<file path="src/rtl/seg_scan_ctrl_if.sv">
// Signal bundle between the scan controller, its display-data source and the shared
// BCD decoder / digit drivers.
interface seg_scan_ctrl_if #(
    parameter int unsigned NUM_DIGITS = 8
);
    logic                          en;
    logic [4*NUM_DIGITS-1:0]       data;
    logic                          lamp_req;
    logic [3:0]                    dec_a;
    logic                          dec_lt_n;
    logic                          dec_bi_n;
    logic                          dec_le;
    logic [NUM_DIGITS-1:0]         dig_sel;
    logic [$clog2(NUM_DIGITS)-1:0] scan_idx;
    logic                          frame_done;

    modport master (
        output en, data, lamp_req,
        input  dec_a, dec_lt_n, dec_bi_n, dec_le, dig_sel, scan_idx, frame_done
    );

    modport slave (
        input  en, data, lamp_req,
        output dec_a, dec_lt_n, dec_bi_n, dec_le, dig_sel, scan_idx, frame_done
    );
endinterface

</file>
<file path="src/rtl/seg_scan_ctrl.sv">
// Multiplexed 7-segment scan controller: BLANK -> LOAD -> SHOW per digit, plus timed lamp test.
// Optional leading-zero suppression when SEG_SCAN_LEAD_ZERO_BLANK_EN is defined.
module seg_scan_ctrl #(
    parameter int unsigned NUM_DIGITS = 8,
    parameter int unsigned SCAN_DIV   = 1000,
    parameter int unsigned BLANK_CYC  = 16,
    parameter int unsigned LAMP_CYC   = 50000
) (
    input  logic           clk,
    input  logic           rst,
    seg_scan_ctrl_if.slave bus
);
    localparam int unsigned IDX_W    = $clog2(NUM_DIGITS);
    localparam int unsigned SHOW_CYC = SCAN_DIV - BLANK_CYC - 1;
    localparam int unsigned CNT_MAX  = (SCAN_DIV > LAMP_CYC) ? SCAN_DIV : LAMP_CYC;
    localparam int unsigned CNT_W    = $clog2(CNT_MAX);

    localparam logic [CNT_W-1:0] BLANK_LAST = CNT_W'(BLANK_CYC - 1);
    localparam logic [CNT_W-1:0] SHOW_LAST  = CNT_W'(SHOW_CYC - 1);
    localparam logic [CNT_W-1:0] LAMP_LAST  = CNT_W'(LAMP_CYC - 1);
    localparam logic [IDX_W-1:0] IDX_LAST   = IDX_W'(NUM_DIGITS - 1);

    typedef enum logic [1:0] {StBlank, StLoad, StShow, StLamp} state_e;

    state_e                state_q, state_d;
    logic [IDX_W-1:0]      idx_q, idx_d;
    logic [CNT_W-1:0]      cnt_q, cnt_d;
    logic [3:0]            dec_a_q, dec_a_d;
    logic                  supp_q, supp_d;
    logic [NUM_DIGITS-1:0] dig_sel_q, dig_sel_d;
    logic                  bi_n_q, bi_n_d;
    logic                  lt_n_q, lt_n_d;
    logic                  le_q, le_d;
    logic                  fd_q, fd_d;
    logic [3:0]            load_nib;
    logic                  supp_load;

    always_comb begin
        load_nib = '0;
        for (int i = 0; i < NUM_DIGITS; i++) begin
            if (IDX_W'(i) == idx_q) load_nib = bus.data[4*i +: 4];
        end
    end

`ifdef SEG_SCAN_LEAD_ZERO_BLANK_EN
    logic upper_nz;

    // A digit is a leading zero when it and every more significant nibble are zero.
    always_comb begin
        upper_nz = 1'b0;
        for (int i = 0; i < NUM_DIGITS; i++) begin
            if (IDX_W'(i) >= idx_q && bus.data[4*i +: 4] != 4'h0) upper_nz = 1'b1;
        end
        supp_load = (idx_q != '0) && !upper_nz;
    end
`else
    assign supp_load = 1'b0;
`endif

    always_comb begin
        state_d = state_q;
        idx_d   = idx_q;
        cnt_d   = cnt_q + CNT_W'(1);
        dec_a_d = dec_a_q;
        supp_d  = supp_q;
        if (!bus.en) begin
            state_d = StBlank;
            idx_d   = '0;
            cnt_d   = '0;
        end else if (bus.lamp_req && state_q != StLamp) begin
            state_d = StLamp;
            cnt_d   = '0;
        end else begin
            unique case (state_q)
                StBlank: if (cnt_q == BLANK_LAST) begin
                    state_d = StLoad;
                    cnt_d   = '0;
                    dec_a_d = load_nib;
                    supp_d  = supp_load;
                end
                StLoad: begin
                    state_d = StShow;
                    cnt_d   = '0;
                end
                StShow: if (cnt_q == SHOW_LAST) begin
                    state_d = StBlank;
                    cnt_d   = '0;
                    idx_d   = (idx_q == IDX_LAST) ? '0 : idx_q + IDX_W'(1);
                end
                StLamp: if (cnt_q == LAMP_LAST) begin
                    state_d = StBlank;
                    cnt_d   = '0;
                    idx_d   = '0;
                end
                default: state_d = StBlank;
            endcase
        end
    end

    // Outputs are decoded from the next state so the registered values track the state register.
    always_comb begin
        dig_sel_d = '0;
        bi_n_d    = 1'b0;
        lt_n_d    = 1'b1;
        le_d      = 1'b0;
        fd_d      = 1'b0;
        unique case (state_d)
            StBlank: ;
            StLoad:  bi_n_d = 1'b1;
            StShow: begin
                le_d      = 1'b1;
                bi_n_d    = !supp_d;
                dig_sel_d = supp_d ? '0 : (NUM_DIGITS'(1) << idx_d);
                fd_d      = (idx_d == IDX_LAST) && (cnt_d == SHOW_LAST);
            end
            StLamp: begin
                lt_n_d    = 1'b0;
                bi_n_d    = 1'b1;
                dig_sel_d = '1;
            end
            default: ;
        endcase
    end

    always_ff @(posedge clk) begin
        if (rst) begin
            state_q   <= StBlank;
            idx_q     <= '0;
            cnt_q     <= '0;
            dec_a_q   <= '0;
            supp_q    <= 1'b0;
            dig_sel_q <= '0;
            bi_n_q    <= 1'b0;
            lt_n_q    <= 1'b1;
            le_q      <= 1'b0;
            fd_q      <= 1'b0;
        end else begin
            state_q   <= state_d;
            idx_q     <= idx_d;
            cnt_q     <= cnt_d;
            dec_a_q   <= dec_a_d;
            supp_q    <= supp_d;
            dig_sel_q <= dig_sel_d;
            bi_n_q    <= bi_n_d;
            lt_n_q    <= lt_n_d;
            le_q      <= le_d;
            fd_q      <= fd_d;
        end
    end

    assign bus.dec_a      = dec_a_q;
    assign bus.dec_lt_n   = lt_n_q;
    assign bus.dec_bi_n   = bi_n_q;
    assign bus.dec_le     = le_q;
    assign bus.dig_sel    = dig_sel_q;
    assign bus.scan_idx   = idx_q;
    assign bus.frame_done = fd_q;
endmodule

</file>
<file path="src/flat_wrapper.sv">
// flat-port wrapper written by rule: the top's interface ports become plain ports
module seg_scan_ctrl_flat 
#(
    parameter int unsigned NUM_DIGITS = 8,
    parameter int unsigned SCAN_DIV   = 1000,
    parameter int unsigned BLANK_CYC  = 16,
    parameter int unsigned LAMP_CYC   = 50000
)
  (clk, rst, bus_en, bus_data, bus_lamp_req, bus_dec_a, bus_dec_lt_n, bus_dec_bi_n, bus_dec_le, bus_dig_sel, bus_scan_idx, bus_frame_done);
  seg_scan_ctrl_if #(.NUM_DIGITS(NUM_DIGITS)) bus_i ();
  input  logic clk;
  input  logic rst;
  input wire logic [$bits(bus_i.en)-1:0] bus_en;
  input wire logic [$bits(bus_i.data)-1:0] bus_data;
  input wire logic [$bits(bus_i.lamp_req)-1:0] bus_lamp_req;
  output wire logic [$bits(bus_i.dec_a)-1:0] bus_dec_a;
  output wire logic [$bits(bus_i.dec_lt_n)-1:0] bus_dec_lt_n;
  output wire logic [$bits(bus_i.dec_bi_n)-1:0] bus_dec_bi_n;
  output wire logic [$bits(bus_i.dec_le)-1:0] bus_dec_le;
  output wire logic [$bits(bus_i.dig_sel)-1:0] bus_dig_sel;
  output wire logic [$bits(bus_i.scan_idx)-1:0] bus_scan_idx;
  output wire logic [$bits(bus_i.frame_done)-1:0] bus_frame_done;
  assign bus_i.en = bus_en;
  assign bus_i.data = bus_data;
  assign bus_i.lamp_req = bus_lamp_req;
  assign bus_dec_a = bus_i.dec_a;
  assign bus_dec_lt_n = bus_i.dec_lt_n;
  assign bus_dec_bi_n = bus_i.dec_bi_n;
  assign bus_dec_le = bus_i.dec_le;
  assign bus_dig_sel = bus_i.dig_sel;
  assign bus_scan_idx = bus_i.scan_idx;
  assign bus_frame_done = bus_i.frame_done;
  seg_scan_ctrl #(.NUM_DIGITS(NUM_DIGITS), .SCAN_DIV(SCAN_DIV), .BLANK_CYC(BLANK_CYC), .LAMP_CYC(LAMP_CYC)) u_core (.clk(clk), .rst(rst), .bus(bus_i));
endmodule
</file>
<file path="config.mk">
export PLATFORM = ihp-sg13g2
export DESIGN_NAME = seg_scan_ctrl_flat
export DESIGN_NICKNAME = d
export VERILOG_FILES = /design/src/rtl/seg_scan_ctrl_if.sv /design/src/rtl/seg_scan_ctrl.sv /design/src/flat_wrapper.sv
export SDC_FILE = /design/constraint.sdc
export NUM_CORES = 1
export LEC_CHECK = 0
export BUFFER_PORTS_ARGS = -buffer_cell sg13g2_buf_2
export CORE_AREA = 22 22 107 110
export CTS_CLUSTER_DIAMETER = 50
export CTS_CLUSTER_SIZE = 4
export DETAILED_ROUTE_END_ITERATION = 10
export DIE_AREA = 0 0 129 132
export PLACE_DENSITY = 0.86
export SLEW_MARGIN = 20
export SYNTH_ARGS = -nofsm -noshare
export SYNTH_HDL_FRONTEND = slang
export SYNTH_SLANG_ARGS = --single-unit
</file>
<file path="constraint.sdc">
create_clock -name clk -period 4.1 [get_ports clk]
set_input_delay 0 -clock clk [delete_from_list [all_inputs] [get_ports clk]]
set_output_delay 0 -clock clk [all_outputs]
set_load 0.05 [all_outputs]
</file>
==> impl_metrics.csv, run 1 <==
group,metric,value,unit
detailed_routing,vias,1934,
detailed_routing,drtPass1Iterations,4,
final_layout,layout_common_cells,"buf_2, dfrbpq_1, tiehi, nor2_1, nand2b_1",
die,core_area,7340,um^2
power_and_ir_drop,switching_power,0.109,mW
sta,hold_violations,0,
sta,skew,0.00701,ns
cts,cts_sinks,38,
sta,final_max_slew_viol_count,0,
final_layout,finish.net_count,376,
detailed_routing,drc,0,
detailed_routing,ant_nets,0,
placed_design,dp.final_hpwl,6.49,mm
die,die_width,129,um
cts,clkTransAtPathRegs,0.04,ns
setup_path,required,4.19,ns
cts,clock_path_buffers,2,
detailed_routing,drt_wl_total,7.88,mm
cts,cts_resized,0,
sta,max_freq,0.538,GHz
global_routing,grt_first_pass_wirelength,12.0,mm
sta,tns,0,ns
global_routing,grt_max_degree,9,
power_and_ir_drop,power_leakage,168,nW
run,max-cap-violations,0,
setup_path,max_stage_delay,0.42,ns
setup_path,crit_fanout,8,
final_layout,fin_util,67.7,%
die,design.die.area,17000,um^2
setup_path,path_class,"flop to flop",
final_layout,final_common_cell,"buf_2",
global_routing,grt_pass1_vias,1872,
final_layout,final_area,4970,um^2
power_and_ir_drop,finalPower,0.719,mW
sta,fanout_violations,0,
setup_path,rr_worst_depth,6,
placed_design,gp_congestion,0.505,
power_and_ir_drop,pwr_density_cell,145,nW/um^2
power_and_ir_drop,p_seq_share,70.8,%
worst_hold_path,holdPathStages,6,
setup_path,crit_path_start_kind,"flop",
detailed_routing,viasPerCell,5.69,
final_layout,area_growth,21.7,%
detailed_routing,first_iter_violations,87,
power_and_ir_drop,swShare,15.2,%
final_layout,drive_gt1_share,20.9,%
logic_synthesis,syn_area,4090,um^2
global_routing,antenna_found_initial,0,
logic_synthesis,syn_area_per_cell,17.2,um^2
setup_path,timing.rr.end,"u_core.bus.dig_sel[6]",
worst_hold_path,hold_class,"primary input to flop",
cts,cts_setup_buffers,0,
status,status,"finished clean",
setup_path,cpMaxStageDelayCell,"nand4_1",
die,start_util,55.6,%
setup_path,crit_chain,"nand4_1, nor4_2, a21oi_1, a221oi_1, nand2b_1, o21ai_1",
global_routing,overflow,0,
setup_path,arrival,1.95,ns
sta,setup_viol,0,
logic_synthesis,synth.yosys.seq_area_share,45.6,%
sta,fin_crit_sh,45.4,%
detailed_routing,wire_per_inst,23.2,um
placed_design,placed_area,4800,um^2
final_layout,regArea,1860,um^2
setup_path,r2r_slack,2.24,ns
die,io_pins,55,
logic_synthesis,synth_cell_types,34,
worst_hold_path,hp-start,"bus_data[0]",
cts,tritoncts,"done",
setup_path,timing.rr.start,"u_core.cnt_q[0]",
die,fp.dieH,132,um
cts,cts_root_buf,"buf_4",
sta,tightest_slew,0.457,ns
logic_synthesis,synthCells,237,
sta,maxSlewHeadroom,81.8,%
power_and_ir_drop,intPower,0.609,mW
final_layout,fill_cells,379,
cts,clk-insertion-delay-late,0.22,ns
worst_hold_path,holdPathEnd,"u_core.bus.dec_a[0]",
global_routing,grt_usage,6.43,%
sta,hold_ws,0.166,ns
setup_path,critPathCaptureType,"flop",
final_layout,multi_input_comb_area,2070,um^2
die,n_tap_cell,0,
sta,fin_crit,1.86,ns
final_layout,diodes,0,
sta,grt_setup_unrepaired,"false",
logic_synthesis,yosys_warnings,1,
power_and_ir_drop,comb_power_share,6.7,%
die,rows,23,
power_and_ir_drop,ir_drop,1100,uV
cts,cts-htree-levels,3,
cts,cts_buffers,9,
power_and_ir_drop,clkPwrFrac,22.5,%
logic_synthesis,synth-seq-cells,38,
placed_design,port_buffers,54,
==> how the worst max path moves through the flow <==
stage                startpoint                    end  slack [ns]  depth (start not counted)
3_3_place_gp    u_core.cnt_q[0]  u_core.bus.dig_sel[5]        2.38                          7
6_report        u_core.cnt_q[0]  u_core.bus.dig_sel[6]        2.24                          6
3_5_place_dp    u_core.cnt_q[0]  u_core.bus.dig_sel[7]        2.28                          7
2_1_floorplan  u_core.cnt_q[12]  u_core.bus.dig_sel[0]        2.73                          7
5_1_grt         u_core.cnt_q[0]  u_core.bus.dig_sel[3]        2.07                          6
4_1_cts         u_core.cnt_q[0]  u_core.bus.dig_sel[7]        2.26                          7
==> area by class of cell <==
type / count / area share (%)
clock inverters: 2 / 0.219
clock buffers: 9 / 2.63
multi-input cells: 182 / 41.7
inverters: 7 / 0.766
flip-flops and latches: 38 / 37.4
tie cells: 38 / 5.55
repair buffers: 64 / 11.7
==> Yosys cell counts (all sizes together) <==
| master | instances | area [um^2] |
|---|---|---|
| nor3 | 11 | 99.8 |
| or2 | 8 | 74.4 |
| dfrbpq | 38 | 1860 |
| and4 | 2 | 29.0 |
| nand3b | 6 | 76.2 |
| a221oi | 5 | 72.6 |
| nand3 | 13 | 118 |
| inv | 7 | 38.1 |
| and3 | 2 | 25.4 |
| mux2 | 3 | 54.4 |
| mux4 | 6 | 229 |
| tiehi | 1 | 7.26 |
| a21oi | 11 | 99.8 |
| nand2 | 12 | 90.7 |
| nor4 | 11 | 174 |
| or4 | 3 | 45.4 |
| buf | 9 | 105 |
| nor2 | 22 | 160 |
| o21ai | 13 | 118 |
| a21o | 2 | 25.4 |
| nand2b | 19 | 172 |
| xnor2 | 9 | 131 |
| xor2 | 8 | 116 |
| nor2b | 4 | 36.3 |
| or3 | 3 | 38.1 |
| and2 | 5 | 45.4 |
| nand4 | 4 | 43.5 |
==> sequential cells by signal, indices dropped and copies added, names as in the netlist <==
register               cells
u_core.bus.dec_bi_n        1
u_core.cnt_q              16
u_core.supp_q              1
u_core.bus.dec_le          1
u_core.bus.dig_sel         8
u_core.bus.frame_done      1
u_core.state_q             2
u_core.bus.dec_lt_n        1
u_core.bus.scan_idx        3
u_core.bus.dec_a           4
==> critical path: cells and delay by family (launching register included) <==
| kind | cells | cell delay (ns) |
|---|---|---|
| AND/OR/NAND/NOR | 3 | 0.89 |
| AO/OA/AOI/OAI | 3 | 0.59 |
| flip-flops | 1 | 0.24 |
==> stage by stage <==
stage / worst slack [ns] / instances
5_1_grt: 2.07 / 340
2_1_floorplan: 2.73 / 274
6_report: 2.24 / 340
4_1_cts: 2.26 / 340
3_3_place_gp: 2.38 / 327
3_5_place_dp: 2.28 / 327
==> layer usage <==
layer | track usage, % | part of all wire [%] | up-vias | wire length, um
Metal1 | - | - | 1054 | -
Metal2 | 17.7 | 58 | 833 | 4580
Metal3 | 8.99 | 39 | 47 | 3050
Metal4 | 0 | 3.3 | 0 | 257
Metal5 | 0 | 0 | - | 0
==> logic make-up (layout without fill, tap and decap cells) <==
kind of cell,after synthesis,in the layout,share of synthesized area [%]
simple gates,125,125,30.1
flops,38,38,45.6
compound gates,31,31,7.73
buf+inv,16,82,3.51
mux,9,9,6.93
other cells,1,38,0.178
xor+xnor,17,17,6.04
==> power by group through the flow <==
stage	clock [mW]	sequential, mW	combinational (mW)
final	0.162	0.509	0.0483
after global routing	0.180	0.508	0.0525
after CTS	0.170	0.508	0.0476
after detailed placement	0	0.515	0.0463
after global placement	0	0.514	0.0454
after floorplan	0	0.521	0.0203
==> what timing repair did <==
action                                  in CTS  in global routing
hold endpoints to repair                     6                  0
hold buffers                                 2                  0
endpoints found under the setup margin       0                  0
No activity file was read; power rests on OpenSTA's default activity.
==> inputs of run 2 (changes only) <==
--- a/config.mk
+++ b/config.mk
@@ -6,12 +6,12 @@
 export NUM_CORES = 1
 export LEC_CHECK = 0
 export BUFFER_PORTS_ARGS = -buffer_cell sg13g2_buf_2
-export CORE_AREA = 22 22 107 110
+export CORE_AREA = 22 22 114 117
 export CTS_CLUSTER_DIAMETER = 50
 export CTS_CLUSTER_SIZE = 4
 export DETAILED_ROUTE_END_ITERATION = 10
-export DIE_AREA = 0 0 129 132
-export PLACE_DENSITY = 0.86
+export DIE_AREA = 0 0 136 139
+export PLACE_DENSITY = 0.78
 export SLEW_MARGIN = 20
 export SYNTH_ARGS = -nofsm -noshare
 export SYNTH_HDL_FRONTEND = slang
==> constraint.sdc (replaced) <==
create_clock -name clk -period 1.5 [get_ports clk]
set_input_delay 0 -clock clk [delete_from_list [all_inputs] [get_ports clk]]
set_output_delay 0 -clock clk [all_outputs]
set_load 0.05 [all_outputs]
==> run 2 against run 1 <==
Power rose to 2.8 times the previous value; highest routed layer unchanged; combinational power rose to 2.9 times the previous value; fmax up 27%; critical endpoint is now u_core.bus.frame_done.
==> impl_metrics.csv, run 2 (synthesized netlist as in run 1, its figures left out) <==
group,metric,value,unit
setup_path,rr_worst_depth,8,
sta,hold_violations,0,
global_routing,grt_first_pass_wirelength,12.4,mm
die,design.die.area,18900,um^2
worst_hold_path,hp-start,"bus_data[0]",
setup_path,timing.rr.start,"u_core.cnt_q[12]",
sta,final_max_slew_viol_count,0,
setup_path,arrival,1.55,ns
placed_design,pre_cts_slack,-0.0388,ns
sta,fin_crit,1.46,ns
final_layout,top_register,"u_core.cnt_q",
final_layout,fill_cells,438,
setup_path,required,1.59,ns
die,die_width,136,um
power_and_ir_drop,switching_power,0.312,mW
cts,clkTransAtPathRegs,0.04,ns
sta,tightest_slew,0.223,ns
cts,cts_buffers,9,
placed_design,port_buffers,54,
die,core_area,8320,um^2
cts,cts_sinks,38,
die,n_tap_cell,0,
placed_design,gp_congestion,0.513,
global_routing,grt_pass1_vias,1963,
sta,grt_setup_unrepaired,"true",
global_routing,antenna_found_initial,0,
detailed_routing,drtPass1Iterations,4,
setup_path,timing.rr.end,"u_core.bus.frame_done",
sta,skew,0.00720,ns
detailed_routing,drt_wl_total,8.39,mm
setup_path,crit_chain,"or4_1, or2_2, buf_1, nor4_1, a221oi_1, buf_2, or3_1, nor4_2",
power_and_ir_drop,swShare,15.7,%
die,start_util,49.1,%
worst_hold_path,hold_class,"primary input to flop",
power_and_ir_drop,ir_drop,3060,uV
final_layout,final_area,5300,um^2
cts,cts-htree-levels,3,
run,max-cap-violations,0,
final_layout,multi_input_comb_area,2100,um^2
final_layout,layout_common_cells,"buf_2, tiehi, buf_1, dfrbpq_1, nor2_1",
sta,fin_ws,0.0351,ns
setup_path,max_stage_delay,0.22,ns
final_layout,regArea,1870,um^2
power_and_ir_drop,power_leakage,212,nW
placed_design,placed_area,4960,um^2
final_layout,area_growth,29.8,%
setup_path,crit_path_start_kind,"flop",
power_and_ir_drop,pwr_density_cell,374,nW/um^2
die,io_pins,55,
sta,max_freq,0.683,GHz
final_layout,drive_gt1_share,24.9,%
final_layout,diodes,0,
setup_path,cpMaxStageDelayCell,"or4_1",
setup_path,cp_top_family,"simple AND/OR/NAND/NOR gates",
sta,fanout_violations,0,
detailed_routing,wire_per_inst,22.4,um
global_routing,grt_max_degree,9,
die,fp.dieH,139,um
placed_design,dp.final_hpwl,6.60,mm
final_layout,fin_util,63.8,%
power_and_ir_drop,intPower,1.67,mW
final_layout,finish.net_count,410,
power_and_ir_drop,p_seq_share,70.1,%
detailed_routing,first_iter_violations,87,
cts,clk-insertion-delay-late,0.23,ns
setup_path,critPathCaptureType,"flop",
cts,tritoncts,"done",
worst_hold_path,holdPathEnd,"u_core.bus.dec_a[0]",
global_routing,overflow,0,
power_and_ir_drop,comb_power_share,7.1,%
final_layout,largest_reg_flops,16,
setup_path,r2r_slack,0.04,ns
setup_path,path_class,"flop to flop",
detailed_routing,drc,0,
sta,fin_crit_sh,97.7,%
power_and_ir_drop,clkPwrFrac,22.8,%
detailed_routing,viasPerCell,5.51,
cts,clock_path_buffers,2,
status,status,"finished clean",
setup_path,critical_path_buf_inv_count,2,
sta,setup_viol,0,
cts,cts_root_buf,"buf_4",
final_layout,final_common_cell,"buf_2",
detailed_routing,vias,2059,
worst_hold_path,holdPathStages,6,
setup_path,crit_fanout,5,
global_routing,grt_usage,5.99,%
detailed_routing,ant_nets,0,
die,rows,24,
sta,maxSlewHeadroom,91.1,%
==> run 2: cell count changes in the layout (fill, tap and decap cells not counted), sizes merged <==
cell | previous run | this run
buf | 71 | 105
==> run 2: area by class of cell <==
| type | count | area share, % |
|---|---|---|
| inverters | 7 | 0.718 |
| clock buffers | 9 | 2.46 |
| tie cells | 38 | 5.20 |
| flip-flops and latches | 38 | 35.3 |
| repair buffers | 98 | 16.4 |
| clock inverters | 2 | 0.205 |
| multi-input cells | 182 | 39.7 |
==> run 2: power by group through the flow <==
stage,Combinational (mW),Clock (mW),Sequential (mW)
2_1_floorplan,0.0554,0,1.42
6_report,0.142,0.452,1.39
3_3_place_gp,0.129,0,1.41
5_1_grt,0.154,0.504,1.39
3_5_place_dp,0.131,0,1.41
4_1_cts,0.135,0.464,1.39
==> run 2: worst reg2reg max path, delay by kind of cell, from the launching register on <==
| kind | cells | stage delay [ns] |
|---|---|---|
| DFF | 1 | 0.18 |
| AOI/OAI and AO/OA | 1 | 0.07 |
| and+or+nand+nor | 5 | 0.84 |
| buffers and inverters | 2 | 0.24 |
==> run 2: worst max-delay path by stage <==
stage                           startpoint  slack (ns)  cells after the start               endpoint
after global routing      u_core.cnt_q[12]       -0.03                      8  u_core.bus.frame_done
after CTS                  u_core.cnt_q[2]       -0.01                      8  u_core.bus.frame_done
after detailed placement  u_core.cnt_q[11]       -0.04                      6  u_core.bus.frame_done
after global placement    u_core.cnt_q[11]       -0.03                      6  u_core.bus.frame_done
final                     u_core.cnt_q[12]        0.04                      8  u_core.bus.frame_done
after floorplan           u_core.cnt_q[12]        0.13                      7  u_core.bus.dig_sel[0]
==> run 2: repair_timing <==
| action | 4_1_cts | 5_1_grt |
|---|---|---|
| pin swaps | 1 | 16 |
| hold endpoints to repair | 7 | 0 |
| setup buffers | 2 | 11 |
| endpoints found under the setup margin | 7 | 16 |
| gates resized for setup | 0 | 18 |
| hold buffers | 2 | 0 |
==> run 2: per-layer routing <==
layer	vias to the layer above	share of wire, %	wire length [um]	track usage, %
Metal5	-	0	0	0
Metal4	0	2.3	197	0
Metal3	39	40	3380	8.53
Metal1	1121	-	-	-
Metal2	899	57	4810	16.3
==> run 2: stage by stage <==
step | hold WS (ns) | power (mW) | TNS (ns) | cells
floorplan | 0.0527 | 1.48 | 0 | 274
global placement | 0.166 | 1.53 | -0.0327 | 348
detailed placement | 0.171 | 1.54 | -0.0553 | 348
CTS | 0.166 | 1.99 | -0.00965 | 363
global route | 0.201 | 2.05 | -0.0870 | 374
finish | 0.177 | 1.98 | 0 | 374
==> inputs of run 3 (changes only) <==
--- a/config.mk
+++ b/config.mk
@@ -6,12 +6,12 @@
 export NUM_CORES = 1
 export LEC_CHECK = 0
 export BUFFER_PORTS_ARGS = -buffer_cell sg13g2_buf_2
-export CORE_AREA = 22 22 114 117
+export CORE_AREA = 22 22 140 143
 export CTS_CLUSTER_DIAMETER = 50
 export CTS_CLUSTER_SIZE = 4
 export DETAILED_ROUTE_END_ITERATION = 10
-export DIE_AREA = 0 0 136 139
-export PLACE_DENSITY = 0.78
+export DIE_AREA = 0 0 162 165
+export PLACE_DENSITY = 0.52
 export SLEW_MARGIN = 20
 export SYNTH_ARGS = -nofsm -noshare
 export SYNTH_HDL_FRONTEND = slang
==> run 3 against run 2 <==
Via count decreased by 0.24%; clock power grew 3%; core utilization down 25 points; register-to-register slack about the same; clock skew fell by 0.0011 ns; worst hold slack improved by 0.00059 ns; largest power group unchanged; non-clock buffer count rose by 9; fmax is 0.79% lower; combinational power about the same; sequential cell count is the same; highest routed layer unchanged; global-route usage down 1.4 points; critical path depth is the same.
==> impl_metrics.csv, run 3 (synthesized netlist as in run 1, its figures left out) <==
group,metric,value,unit
die,io_pins,55,
detailed_routing,drtPass1Iterations,4,
sta,tns,0,ns
power_and_ir_drop,ir_drop,5400,uV
die,start_util,29.7,%
detailed_routing,metal2_length,4.71,mm
detailed_routing,viasPerCell,5.36,
sta,fin_crit,1.48,ns
power_and_ir_drop,pwr_density_cell,372,nW/um^2
cts,clk-insertion-delay-late,0.23,ns
sta,maxSlewHeadroom,89.8,%
final_layout,fin_util,39.0,%
cts,cts_buffers,9,
detailed_routing,first_iter_violations,76,
cts,cts_root_buf,"buf_4",
final_layout,top_register,"u_core.cnt_q",
final_layout,fill_cells,903,
global_routing,grt_max_degree,9,
die,n_tap_cell,0,
detailed_routing,ant_nets,0,
final_layout,area_growth,31.4,%
detailed_routing,highest_layer,"Metal4",
final_layout,layout_common_cells,"buf_2, tiehi, buf_1, dfrbpq_1, nor2_1",
die,rows,31,
status,status,"finished clean",
cts,cts_sinks,38,
cts,tritoncts,"done",
global_routing,grt_first_pass_wirelength,13.7,mm
die,fp.dieH,165,um
sta,hold_ws,0.178,ns
sta,final_max_slew_viol_count,0,
placed_design,gp_congestion,0.524,
detailed_routing,vias,2054,
detailed_routing,drt_wl_total,8.79,mm
sta,hold_violations,0,
global_routing,grt_usage,4.62,%
power_and_ir_drop,power_leakage,541,nW
placed_design,port_buffers,54,
detailed_routing,drc,0,
setup_path,crit_path_start_kind,"flop",
sta,grt_setup_unrepaired,"true",
setup_path,required,1.59,ns
setup_path,critPathCaptureType,"flop",
detailed_routing,metal3_length,3.89,mm
sta,max_freq,0.677,GHz
cts,clkTransAtPathRegs,0.04,ns
sta,tightest_slew,0.256,ns
final_layout,final_common_cell,"buf_2",
setup_path,arrival,1.57,ns
cts,clock_path_buffers,2,
final_layout,largest_reg_flops,16,
setup_path,path_class,"flop to flop",
detailed_routing,wire_per_inst,22.9,um
final_layout,finish.net_count,419,
detailed_routing,route.metal4.wl,194,um
placed_design,dp.final_hpwl,7.08,mm
worst_hold_path,hold_class,"primary input to flop",
power_and_ir_drop,finalPower,2.00,mW
final_layout,diodes,0,
global_routing,overflow,0,
final_layout,drive_gt1_share,25.8,%
run,max-cap-violations,0,
placed_design,numPlacedInstances,355,
cts,cts-htree-levels,3,
die,die_width,162,um
sta,fanout_violations,0,
die,core_area,13800,um^2
sta,skew,0.00614,ns
setup_path,crit_fanout,3,
sta,fin_crit_sh,98.4,%
global_routing,antenna_found_initial,0,
global_routing,grt_pass1_vias,2147,
final_layout,stdcell_count,383,
die,design.die.area,26700,um^2
sta,setup_viol,0,
-- run 3: final timing paths --
check                      start               endpoint  slack (ns)  cells past startpoint
min reg2reg  u_core.bus.dec_a[2]    u_core.bus.dec_a[2]        0.30                      2
max reg2reg     u_core.cnt_q[13]  u_core.bus.frame_done        0.02                      8
max             u_core.cnt_q[13]  u_core.bus.frame_done        0.02                      8
min                 bus_data[28]    u_core.bus.dec_a[0]        0.18                      6
-- run 3: layer usage --
metal   vias up  GRT usage [%]
Metal1     1133              -
Metal2      883           11.6
Metal3       38           7.41
Metal4        0              0
Metal5        -              0
-- run 3: cell type report --
cell class / instances / area [um^2] / area share (%)
Timing Repair Buffer: 107 / 938 / 17.5
Clock inverter: 2 / 10.9 / 0.203
Tie cell: 38 / 276 / 5.14
Inverter: 7 / 38.1 / 0.709
Clock buffer: 9 / 131 / 2.43
Multi-Input combinational cell: 182 / 2100 / 39.1
Sequential cell: 38 / 1880 / 34.9
-- run 3: what timing repair did --
item	4_1_cts	5_1_grt
hold endpoints to repair	6	0
pin swaps	5	16
gates resized for setup	1	23
hold buffers	2	0
endpoints found under the setup margin	9	11
setup buffers	8	7
-- run 3: critical path: stages, from the launching register on --
cell and delay, ns:
dfrbpq_1 0.18, or4_1 0.24, buf_1 0.09, nor4_2 0.12, buf_2 0.13, nand4_1 0.13
nand3_1 0.12, nand4_1 0.16, nor4_2 0.16
-- run 3: stage by stage --
step	setup slack, ns	cell area [um^2]
5_1_grt	-0.0743	5370
6_report	0.0235	5370
4_1_cts	-0.0138	5260
2_1_floorplan	0.132	4350
3_5_place_dp	-0.0534	5030
3_3_place_gp	-0.0693	5030
-- run 3: report_power, final --
| part | switching, mW | total (mW) | internal (mW) |
|---|---|---|---|
| logic | 0.0785 | 0.144 | 0.0653 |
| registers | 0.00524 | 1.39 | 1.39 |
| clock network | 0.241 | 0.465 | 0.224 |
| total | 0.324 | 2.00 | 1.67 |
